### src/rtl/quad_gray_decoder.sv
// Quadrature Gray decoder: 2-FF sync, per-channel debounce, phase decode, wrapping position counter.
// Define QUAD_X4_EN to count every legal phase transition; otherwise only the 10<->00 edge is counted.
module quad_gray_decoder #(
    parameter int COUNT_W  = 8,
    parameter int DEB_CYC  = 100000,
    parameter int SETTLE_W = 20
) (
    input  logic               clk,
    input  logic               rst_n,
    input  logic               enc_a,
    input  logic               enc_b,
    input  logic               clr,
    output logic [COUNT_W-1:0] count,
    output logic               dir,
    output logic               step,
    output logic               err,
    output logic               ready
);

    typedef enum logic {
        INIT,
        TRACK
    } state_t;

    localparam logic [SETTLE_W-1:0] DEB_LAST    = SETTLE_W'(DEB_CYC - 1);
    localparam logic [SETTLE_W-1:0] SETTLE_DONE = SETTLE_W'(DEB_CYC + 2);

    state_t              state;
    state_t              state_next;
    logic [1:0]          s1;
    logic [1:0]          s2;
    logic [1:0]          filt;
    logic [SETTLE_W-1:0] deb_cnt [2];
    logic [SETTLE_W-1:0] settle;
    logic [SETTLE_W-1:0] settle_next;
    logic [1:0]          ph;
    logic [1:0]          prev;
    logic [1:0]          prev_next;
    logic [COUNT_W-1:0]  count_next;
    logic                dir_next;
    logic                step_next;
    logic                err_next;
    logic                ready_next;
    logic                fwd;
    logic                bwd;
    logic                jump;
    logic                cnt_up;
    logic                cnt_dn;

    function automatic logic [1:0] gray_next(input logic [1:0] p);
        case (p)
            2'b00:   gray_next = 2'b01;
            2'b01:   gray_next = 2'b11;
            2'b11:   gray_next = 2'b10;
            default: gray_next = 2'b00;
        endcase
    endfunction

    // A bounce back to the filtered value restarts that channel's count.
    always_ff @(posedge clk) begin
        if (!rst_n) begin
            s1         <= '0;
            s2         <= '0;
            filt       <= '0;
            deb_cnt[0] <= '0;
            deb_cnt[1] <= '0;
        end else begin
            s1 <= {enc_b, enc_a};
            s2 <= s1;
            for (int i = 0; i < 2; i++) begin
                if (s2[i] == filt[i]) begin
                    deb_cnt[i] <= '0;
                end else if (deb_cnt[i] == DEB_LAST) begin
                    filt[i]    <= s2[i];
                    deb_cnt[i] <= '0;
                end else begin
                    deb_cnt[i] <= deb_cnt[i] + SETTLE_W'(1);
                end
            end
        end
    end

    assign ph   = filt;
    assign fwd  = (ph == gray_next(prev));
    assign bwd  = (prev == gray_next(ph));
    assign jump = (ph == ~prev);

`ifdef QUAD_X4_EN
    assign cnt_up = fwd;
    assign cnt_dn = bwd;
`else
    assign cnt_up = fwd && (prev == 2'b10);
    assign cnt_dn = bwd && (prev == 2'b00);
`endif

    always_ff @(posedge clk) begin
        if (!rst_n) begin
            state  <= INIT;
            settle <= '0;
            prev   <= '0;
            count  <= '0;
            dir    <= 1'b0;
            step   <= 1'b0;
            err    <= 1'b0;
            ready  <= 1'b0;
        end else begin
            state  <= state_next;
            settle <= settle_next;
            prev   <= prev_next;
            count  <= count_next;
            dir    <= dir_next;
            step   <= step_next;
            err    <= err_next;
            ready  <= ready_next;
        end
    end

    // INIT waits out the sync + debounce pipeline so the power-on phase never reads as a step.
    always_comb begin
        state_next  = state;
        settle_next = settle;
        case (state)
            INIT: begin
                if (settle == SETTLE_DONE) begin
                    state_next = TRACK;
                end else begin
                    settle_next = settle + SETTLE_W'(1);
                end
            end
            default: state_next = TRACK;
        endcase
    end

    always_comb begin
        prev_next  = prev;
        count_next = count;
        dir_next   = dir;
        step_next  = 1'b0;
        err_next   = err;
        ready_next = ready;
        case (state)
            INIT: begin
                if (settle == SETTLE_DONE) begin
                    prev_next  = ph;
                    ready_next = 1'b1;
                end
            end
            default: begin
                prev_next = ph;
                if (fwd) begin
                    dir_next = 1'b1;
                end else if (bwd) begin
                    dir_next = 1'b0;
                end
                if (cnt_up) begin
                    count_next = count + COUNT_W'(1);
                    step_next  = 1'b1;
                end else if (cnt_dn) begin
                    count_next = count - COUNT_W'(1);
                    step_next  = 1'b1;
                end
                if (jump) begin
                    err_next = 1'b1;
                end
            end
        endcase
        // Clear wins over a coincident step, but the step still pulses.
        if (clr) begin
            count_next = '0;
            err_next   = 1'b0;
        end
    end

endmodule

### config.mk
export PLATFORM = ihp-sg13g2
export DESIGN_NAME = quad_gray_decoder
export DESIGN_NICKNAME = d
export VERILOG_FILES = /design/src/rtl/quad_gray_decoder.sv
export SDC_FILE = /design/constraint.sdc
export NUM_CORES = 1
export LEC_CHECK = 0
export ABC_CLOCK_PERIOD_IN_PS = 1300
export BUFFER_PORTS_ARGS = -buffer_cell sg13g2_buf_4
export CAP_MARGIN = 25
export CORE_ASPECT_RATIO = 1.25
export CORE_MARGIN = 35
export CORE_UTILIZATION = 60
export CTS_CLUSTER_DIAMETER = 30
export DETAILED_ROUTE_END_ITERATION = 10
export PLACE_DENSITY = 0.87
export SYNTH_ARGS = -nofsm -noshare
export SYNTH_HDL_FRONTEND = slang
export SYNTH_SLANG_ARGS = --single-unit
### constraint.sdc
create_clock -name clk -period 1.3 [get_ports clk]
set_input_delay 0.325 -clock clk [delete_from_list [all_inputs] [get_ports clk]]
set_output_delay 0.325 -clock clk [all_outputs]
set_load 0.05 [all_outputs]
==> impl_metrics.csv, run 1 <==
group,metric,value,unit
sta,finalWorstPathRequiredPeriod,1.24,ns
sta,fmax,808,MHz
critical_path,crit_path_top_delay_cell,"dfrbpq_2",
route,drcViolationCount,0,
pwr,power_per_cell_area,593,mW/mm^2
critical_path,crit_type,"flop to flop",
sta,setup_viol,0,
synth,synth_area_leaders,"dfrbpq_1, xor2_1, nor2_1, xnor2_1, nand3_1",
cts,cts-root-buf,"buf_4",
critical_path,crit_path_max_fanout,8,
critical_path,crit_path_max_incr_delay,0.22,ns
global_route,grt_max_degree,17,
critical_path,startpoint_type,"flop",
cts,cts_hold_buf,0,
finish,drive_gt1_share,9.67,%
synth,ys.flop_type,"dfrbpq_1",
die,core.rowCount,31,
cts,cts_sinks,81,
sta,hold_viol,0,
global_route,antenna_found_initial,0,
placement,hpwl,7750,um
global_route,grt_pass1_vias,2866,
global_route,overflow,0,
synth,syn_avg_cell_area,18.2,sq um
route,drt-total-wl,10400,um
route,firstDrtPassIters,4,
route,vias,2936,
die,initial_core_util,63.5,%
die,io_pins,17,
cts,clkLatencyLatePin,0.33,ns
die,taps,0,
sta,finalCritPeriodShare,95.3,%
route,wl_metal4,227,um
placement,gp_congestion,0.465,
route,viasPerCell,5.46,
die,die_w,169,um
finish,layout.nets,530,
worst_hold_path,hp-class,"input pin to flop",
pwr,ir_drop,5240,uV
placement,io_buffers,16,
critical_path,path_delay_family,"simple AND/OR/NAND/NOR gates",
critical_path,end_kind,"flop",
global_route,grt_pass1_wl,17200,um
pwr,fin_total_pwr,5.11,mW
synth,post-synth-top-count-cell,"dfrbpq_1",
die,core-area,0.0115,sq mm
synth,netlist_area,0.00732,sq mm
sta,max-slew-margin-rel,91.8,%
synth,synth_cells,402,
cts,cts_tree,"done",
die,fp.dieH,194,um
synth,synth_top_area_share,54.2,%
sta,setup_tns,0,ns
synth,synth_cell_type_count,32,
run_status,status,"finished, violations left",
global_route,track_usage,4.50,%
critical_path,critPathArrivalTime,1.45,ns
synth,ys_top_cells_by_count,"dfrbpq_1, nor2_1, xor2_1, xnor2_1",
cts,cts.htree.levels,4,
sta,final_max_slew_viol_count,0,
synth,ys_ff_latch,81,
critical_path,path_buf_inv,1,
job,cap_violations,0,
sta,finalClockSkew,0.00393,ns
route,drt_iter0_drc,123,
route,final_antenna_net_count,0,
cts,clkTransAtPathRegs,0.03,ns
sta,tightestPinTransition,0.205,ns
route,wl_metal2,6220,um
run_status,failed_checks,"fanout limit",
synth,ys_warn_count,1,
critical_path,path_common_cell,"nand4_1",
pwr,power.leakage,234,nW
finish,area_growth,17.7,%
finish,antenna_cells,0,
synth,yosys.area.top_type,"dfrbpq_1",
critical_path,cp.required,1.51,ns
critical_path,crit_path_cell_trace,"nand4_1 -> nor4_2 -> buf_4 -> nand4_1 -> xnor2_1 -> and2_1",
synth,synth-seq-area-share,54.2,%
route,wl_metal3,3930,um
sta,drv_fanout,1,
route,drt-wirelength-per-cell,19.3,um
cts,cts-buffers-inserted,17,
sta,grt_setup_unrepaired,"yes",
cts,clock_path_buffers,2,
die,die-area,0.0327,sq mm
==> where the power goes <==
part / switching [mW] / internal [mW]
clock: 0.662 / 0.962
combinational: 0.0650 / 0.0274
sequential: 0.00776 / 3.39
==> worst reg2reg max path, stage delays in order, from the launching register on <==
cell	delay (ns)
dfrbpq_2	0.22
nand4_1	0.19
nor4_2	0.18
buf_4	0.17
nand4_1	0.12
xnor2_1	0.11
and2_1	0.12
==> logic make-up after synthesis <==
kind of cell	after synthesis	synth area share (%)
mux	4	0.991
compound gates	29	3.84
other cells	1	0.0991
simple gates	196	24.4
flops	81	54.2
buf+inv	26	3.62
xor+xnor	65	12.9
==> area by class of cell <==
cell class              count  area [sq um]
flip-flops and latches     81          3970
multi-input cells         294          3100
fillers                   463          2910
tie cells                  81           588
repair buffers             39           417
clock buffers              17           392
clock inverters            15          81.6
inverters                  11          59.9
==> layout by cell type (no fill, tap or decap), types with 2 or more instances in the layout <==
cell      instances
a21o_1            4
a21oi_1          16
a22oi_1           2
and2_1           20
and3_1            5
and4_1            9
and4_2            2
buf_1            19
buf_2             2
buf_4            19
buf_8            16
dfrbpq_1         78
dfrbpq_2          3
inv_1            26
mux2_1            4
nand2_1          21
nand2b_1          3
nand3_1          21
nand4_1          17
nor2_1           67
nor2_2            2
nor2b_1           4
nor3_1            4
nor3_2            2
nor4_1            6
o21ai_1           7
or2_2             2
or3_1             6
tiehi            81
xnor2_1          26
xor2_1           39
==> final timing paths <==
path	startpoint	end	slack, ns	cells past startpoint
hold / removal	enc_a	s1[0]$_SDFF_PN0_	0.14	2
setup reg to reg	settle[4]$_SDFFE_PN0P_	settle[19]$_SDFFE_PN0P_	0.06	6
hold reg to reg	s1[1]$_SDFF_PN0_	s2[1]$_SDFF_PN0_	0.26	1
setup / recovery	settle[4]$_SDFFE_PN0P_	settle[19]$_SDFFE_PN0P_	0.06	6
==> sequential cells by signal, indices dropped and copies added (netlist names), 2 cells and up <==
register and flops:
count 8, s2 2, deb_cnt 40, settle 20
s1 2, filt 2, prev 2
==> through the flow <==
| step | worst slack [ns] | cell area [sq um] | hold WS [ns] | utilization [%] | instances |
|---|---|---|---|---|---|
| global placement | 0.0717 | 8080 | 0.253 | 70.1 | 503 |
| detailed placement | 0.0309 | 8080 | 0.253 | 70.1 | 503 |
| CTS | 0.00171 | 8550 | 0.127 | 74.2 | 535 |
| floorplan | 0.168 | 7900 | 0.249 | - | 482 |
| global route | -0.0353 | 8620 | 0.106 | 74.7 | 538 |
| finish | 0.0617 | 8620 | 0.144 | 74.7 | 538 |
==> metal layers <==
| metal | global-route usage, % | share of wire [%] | up-vias |
|---|---|---|---|
| Metal4 | 0 | 2.2 | 0 |
| Metal2 | 12.4 | 60 | 1268 |
| Metal5 | 0 | 0 | - |
| Metal3 | 6.33 | 38 | 64 |
| Metal1 | - | - | 1604 |
==> repair_timing <==
action | in CTS | in global routing
resized for setup | 0 | 12
endpoints found under the setup margin | 0 | 36
setup buffers | 0 | 3
Note: power is estimated with default switching activity, not from simulation.
==> run 2, diff against run 1 <==
--- a/config.mk
+++ b/config.mk
@@ -14,6 +14,7 @@
 export CTS_CLUSTER_DIAMETER = 30
 export DETAILED_ROUTE_END_ITERATION = 10
 export PLACE_DENSITY = 0.87
+export RECOVER_POWER = 100
 export SYNTH_ARGS = -nofsm -noshare
 export SYNTH_HDL_FRONTEND = slang
 export SYNTH_SLANG_ARGS = --single-unit
==> impl_metrics.csv, run 2 (synthesized netlist as in run 1, its figures left out) <==
group,metric,value,unit
sta,tightestPinTransition,0.234,ns
sta,finalCritPeriodShare,95.3,%
cts,cts.htree.levels,4,
critical_path,cp.required,1.51,ns
finish,final_cell_mix,"tiehi, dfrbpq_1, nor2_1",
die,initial_core_util,63.5,%
die,io_pins,17,
pwr,power_per_cell_area,596,mW/mm^2
die,taps,0,
finish,fillers,466,
critical_path,end_kind,"flop",
critical_path,crit_type,"flop to flop",
sta,hold_viol,0,
finish,regArea,0.00397,sq mm
cts,cts_sinks,81,
route,final_antenna_net_count,0,
pwr,netSwitchingFraction,14.4,%
die,fp.dieH,194,um
cts,clock_path_buffers,2,
die,die-area,0.0327,sq mm
critical_path,critPathArrivalTime,1.45,ns
die,die_w,169,um
global_route,overflow,0,
cts,cts-buffers-inserted,17,
placement,hpwl,7750,um
sta,fin_ws,0.0615,ns
cts,cts-root-buf,"buf_4",
sta,max-slew-margin-rel,90.7,%
cts,cts_tree,"done",
sta,finalClockSkew,0.00399,ns
finish,final_util,74.4,%
global_route,grt_pass1_vias,2866,
finish,largest_reg_flops,40,
finish,drive_gt1_share,8.74,%
critical_path,crit_path_cell_trace,"nand4_1 -> nor4_2 -> buf_4 -> nand4_1 -> xnor2_1 -> and2_1",
finish,area_growth,17.2,%
pwr,power.leakage,235,nW
critical_path,crit_path_top_delay_cell,"dfrbpq_2",
run_status,failed_checks,"fanout limit",
critical_path,path_delay_family,"simple AND/OR/NAND/NOR gates",
pwr,p_seq_share,66.5,%
global_route,grt_max_degree,17,
global_route,grt_pass1_wl,17200,um
sta,setup_viol,0,
global_route,antenna_found_initial,0,
finish,top_regs,"deb_cnt (40), settle (20), count (8)",
sta,whs,0.145,ns
critical_path,path_buf_inv,1,
pwr,ir_drop,5250,uV
finish,layout.nets,530,
finish,final_common_cell,"tiehi",
global_route,track_usage,4.50,%
route,drt_iter0_drc,117,
worst_hold_path,hp-class,"input pin to flop",
cts,clkTransAtPathRegs,0.03,ns
die,core.rowCount,31,
placement,place_ws,0.0309,ns
critical_path,crit_path_max_fanout,8,
sta,fmax,807,MHz
finish,largest-register,"deb_cnt",
route,vias,2924,
critical_path,startpoint_type,"flop",
pwr,p_int,4.38,mW
sta,final_max_slew_viol_count,0,
run_status,status,"finished, violations left",
job,cap_violations,0,
sta,drv_fanout,1,
finish,multi_input_area,0.00310,sq mm
route,viasPerCell,5.43,
route,drt-wirelength-per-cell,19.3,um
critical_path,crit_path_max_incr_delay,0.22,ns
pwr,power_frac_clock,31.7,%
route,firstDrtPassIters,4,
die,core-area,0.0115,sq mm
placement,io_buffers,16,
sta,grt_setup_unrepaired,"yes",
route,drt-total-wl,10400,um
finish,finish.instance_area,0.00858,sq mm
sta,finalWorstPathRequiredPeriod,1.24,ns
finish,antenna_cells,0,
pwr,p_switching,0.734,mW
cts,clkLatencyLatePin,0.33,ns
placement,dpl-instance-area,0.00808,sq mm
critical_path,path_common_cell,"nand4_1",
placement,gp_congestion,0.465,
pwr,comb_power_share,1.8,%
pwr,fin_total_pwr,5.11,mW
route,drcViolationCount,0,
## run 2: cell count changes in the layout (fill, tap and decap cells not counted)
cell   before  now
buf_1      19   24
buf_4      19   14
## run 2: what timing repair did
action	4_1_cts	5_1_grt
hold buffers	0	0
setup buffers	0	3
endpoints found under the hold margin	0	0
setup endpoints to repair	0	36
gates resized for setup	0	12
## run 2: power groups by stage
stage | Sequential [mW] | Combinational [mW] | Clock, mW
after detailed placement | 3.43 | 0.0867 | 0
after floorplan | 3.44 | 0.0626 | 0
final | 3.40 | 0.0911 | 1.62
after CTS | 3.40 | 0.0878 | 1.66
after global placement | 3.43 | 0.0846 | 0
after global routing | 3.39 | 0.105 | 1.76
## run 2: area by class of cell
type | count | share of cell area, %
Sequential cell | 81 | 46.3
Multi-Input combinational cell | 294 | 36.2
Tie cell | 81 | 6.85
Clock buffer | 17 | 4.57
Timing Repair Buffer | 39 | 4.44
Clock inverter | 15 | 0.952
Inverter | 11 | 0.698
## run 2: worst paths after layout
check / start / end / slack [ns] / cells past startpoint
hold / removal: enc_a / s1[0]$_SDFF_PN0_ / 0.14 / 2
hold reg to reg: s1[1]$_SDFF_PN0_ / s2[1]$_SDFF_PN0_ / 0.26 / 1
setup / recovery: settle[4]$_SDFFE_PN0P_ / settle[19]$_SDFFE_PN0P_ / 0.06 / 6
setup reg to reg: settle[4]$_SDFFE_PN0P_ / settle[19]$_SDFFE_PN0P_ / 0.06 / 6
## run 2: per-stage QoR
step / cells / setup TNS (ns)
2_1_floorplan: 482 / 0
3_3_place_gp: 503 / 0
6_report: 538 / 0
5_1_grt: 538 / -0.0561
3_5_place_dp: 503 / 0
4_1_cts: 535 / 0
## run 2: per-layer routing
layer   global-route usage, %  up-vias  wire (um)
Metal2                   12.4     1253       6080
Metal1                      -     1602          -
Metal3                   6.33       69       3940
Metal4                      0        0        339
Metal5                      0        -          0
==> run 3, diff against run 2 <==
--- a/config.mk
+++ b/config.mk
@@ -5,6 +5,7 @@
 export SDC_FILE = /design/constraint.sdc
 export NUM_CORES = 1
 export LEC_CHECK = 0
+export ABC_AREA = 1
 export ABC_CLOCK_PERIOD_IN_PS = 1300
 export BUFFER_PORTS_ARGS = -buffer_cell sg13g2_buf_4
 export CAP_MARGIN = 25
==> impl_metrics.csv, run 3 <==
group,metric,value,unit
run_status,status,"finished, violations left",
run_status,failed_checks,"fanout limit, setup timing",
sta,setup_tns,-9.70,ns
sta,finalClockSkew,0.00577,ns
synth,synth-seq-area-share,53.8,%
finish,finish.instance_area,0.0106,sq mm
sta,grt_setup_unrepaired,"yes",
route,drt-total-wl,21100,um
synth,ys_top_cells_by_count,"nor2_1, dfrbpq_1, inv_1, nor3_1, nand2_1",
synth,synth_xor_area_share,2.95,%
finish,largest-register,"deb_cnt",
finish,final_util,88.4,%
cts,cts.htree.levels,4,
critical_path,rrSetupSlack,-0.41,ns
die,initial_core_util,61.6,%
synth,post-synth-top-count-cell,"nor2_1",
synth,synth_compound_area_share,4.55,%
synth,synth-simple-area-share,32.1,%
placement,hpwl,9140,um
finish,fillers,315,
worst_hold_path,hp-class,"input pin to flop",
cts,cts-root-buf,"buf_4",
synth,synth_cell_type_count,28,
finish,area_growth,43.5,%
critical_path,cp.required,1.53,ns
global_route,track_usage,6.08,%
die,die_w,169,um
route,vias,4736,
finish,top_regs,"deb_cnt (40), settle (20), count (8)",
cts,clkLatencyLatePin,0.34,ns
pwr,power.leakage,177,nW
critical_path,crit_path_max_incr_delay,0.19,ns
finish,regArea,0.00400,sq mm
global_route,grt_max_degree,17,
sta,drv_fanout,1,
cts,cts_sinks,81,
die,taps,0,
cts,cts_tree,"done",
cts,clock_path_buffers,2,
critical_path,path_buf_inv,5,
finish,largest_reg_flops,40,
placement,gp_congestion,0.482,
die,fp.dieH,194,um
pwr,ir_drop,8120,uV
job,cap_violations,0,
finish,final_common_cell,"buf_1",
route,final_antenna_net_count,0,
critical_path,crit_path_top_delay_cell,"dfrbpq_2",
finish,antenna_cells,0,
critical_path,path_common_cell,"nand2_2",
placement,place_ws,-0.208,ns
placement,io_buffers,16,
global_route,overflow,0,
pwr,power_per_cell_area,495,mW/mm^2
synth,ys_warn_count,1,
finish,final_cell_mix,"buf_1, tiehi, inv_1",
critical_path,crit_type,"flop to flop",
cts,cts-buffers-inserted,17,
route,viasPerCell,6.13,
sta,final_max_slew_viol_count,0,
critical_path,path_delay_family,"simple AND/OR/NAND/NOR gates",
synth,synth_area_leaders,"dfrbpq_1, nor2_1, nor3_1, nand2_1, inv_1",
critical_path,critPathArrivalTime,1.93,ns
finish,layout.nets,764,
synth,ys.flop_type,"dfrbpq_1",
synth,yosys.area.top_type,"dfrbpq_1",
sta,finalWorstPathRequiredPeriod,1.71,ns
synth,synth_top_area_share,53.8,%
synth,synth_cells,487,
route,firstDrtPassIters,5,
sta,finalCritPeriodShare,131,%
synth,synth_comb_area_leader,"simple AND/OR/NAND/NOR gates",
die,core-area,0.0120,sq mm
critical_path,crit_path_cell_trace,"nand2_2 -> nor3_2 -> nand2_2 -> nor2_2 -> nand2_2 -> nor3_2 -> buf_2 -> nand2_2 -> inv_2 -> nand2_2 -> nor3_2 -> nand2_2 -> buf_2 -> buf_1 -> nor2_2 -> buf_2 -> nor3_2",
route,drt-wirelength-per-cell,27.3,um
pwr,fin_total_pwr,5.24,mW
global_route,antenna_found_initial,0,
finish,drive_gt1_share,27.6,%
synth,ys_ff_latch,81,
critical_path,startpoint_type,"flop",
finish,multi_input_area,0.00347,sq mm
synth,synth.area.mux_share,0,%
route,drcViolationCount,0,
die,core.rowCount,32,
die,die-area,0.0328,sq mm
sta,setup_viol,51,
global_route,grt_pass1_wl,23300,um
global_route,grt_pass1_vias,3814,
placement,dpl-instance-area,0.00901,sq mm
synth,netlist_area,0.00737,sq mm
cts,clkTransAtPathRegs,0.04,ns
critical_path,crit_path_max_fanout,3,
sta,tightestPinTransition,0.265,ns
sta,fmax,586,MHz
critical_path,end_kind,"flop",
sta,max-slew-margin-rel,89.4,%
sta,fin_ws,-0.405,ns
synth,syn_avg_cell_area,15.1,sq um
die,io_pins,17,
route,drt_iter0_drc,452,
cts,cts_hold_buf,0,
sta,hold_viol,0,
## run 3: cell types whose count changed after synthesis, moves of 16 or more
cell     delta
inv_1      +57
nor3_1     +56
xor2_1     -37
nand2_1    +32
nor2_1     +19
and2_1     -16
## run 3: area by class of cell
class | count | share of cell area, %
Clock buffer | 17 | 3.71
Clock inverter | 15 | 0.772
Inverter | 69 | 4.03
Multi-Input combinational cell | 325 | 32.8
Sequential cell | 81 | 37.8
Tie cell | 81 | 5.56
Timing Repair Buffer | 184 | 15.4
## run 3: path summary, 6_finish.rpt
kind	start	endpoint	cells after the start
worst min-delay path	enc_a	s1[0]$_SDFF_PN0_	3
worst max-delay path	deb_cnt[0][1]$_SDFF_PN0_	deb_cnt[0][14]$_SDFF_PN0_	17
worst min register to register	s1[1]$_SDFF_PN0_	s2[1]$_SDFF_PN0_	2
worst max register to register	deb_cnt[0][1]$_SDFF_PN0_	deb_cnt[0][14]$_SDFF_PN0_	17
## run 3: cells by family (layout without fill, tap and decap cells)
family / Yosys count / after routing
buffers and inverters: 80 / 285
XOR/XNOR: 15 / 15
other: 1 / 81
AO/OA/AOI/OAI: 37 / 37
flip-flops: 81 / 81
AND/OR/NAND/NOR: 273 / 273
## run 3: repair_timing
action	in CTS	in global routing
setup buffers	55	47
setup endpoints to repair	34	66
pin swaps	18	36
gates resized for setup	44	113
## run 3: worst min-delay path, delay by kind of cell
family        cells  cell delay, ns
buf+inv           2            0.08
simple gates      1            0.03
## run 3: metal layers
layer   wire [um]  track usage [%]  vias up
Metal1          -                -     2114
Metal2      10700             17.8     2173
Metal3       7010             7.46      446
Metal4       3320            0.287        3
Metal5         35                0        -
## run 3: stage by stage
step | hold WS, ns | cells
CTS | 0.124 | 760
global placement | 0.247 | 680
floorplan | 0.241 | 567
global route | 0.112 | 772
detailed placement | 0.253 | 680
finish | 0.131 | 772
## run 3: where the power goes
| group | switching [mW] | internal (mW) |
|---|---|---|
| registers | 0.00733 | 3.39 |
| clock network | 0.763 | 0.964 |
| logic | 0.0849 | 0.0325 |
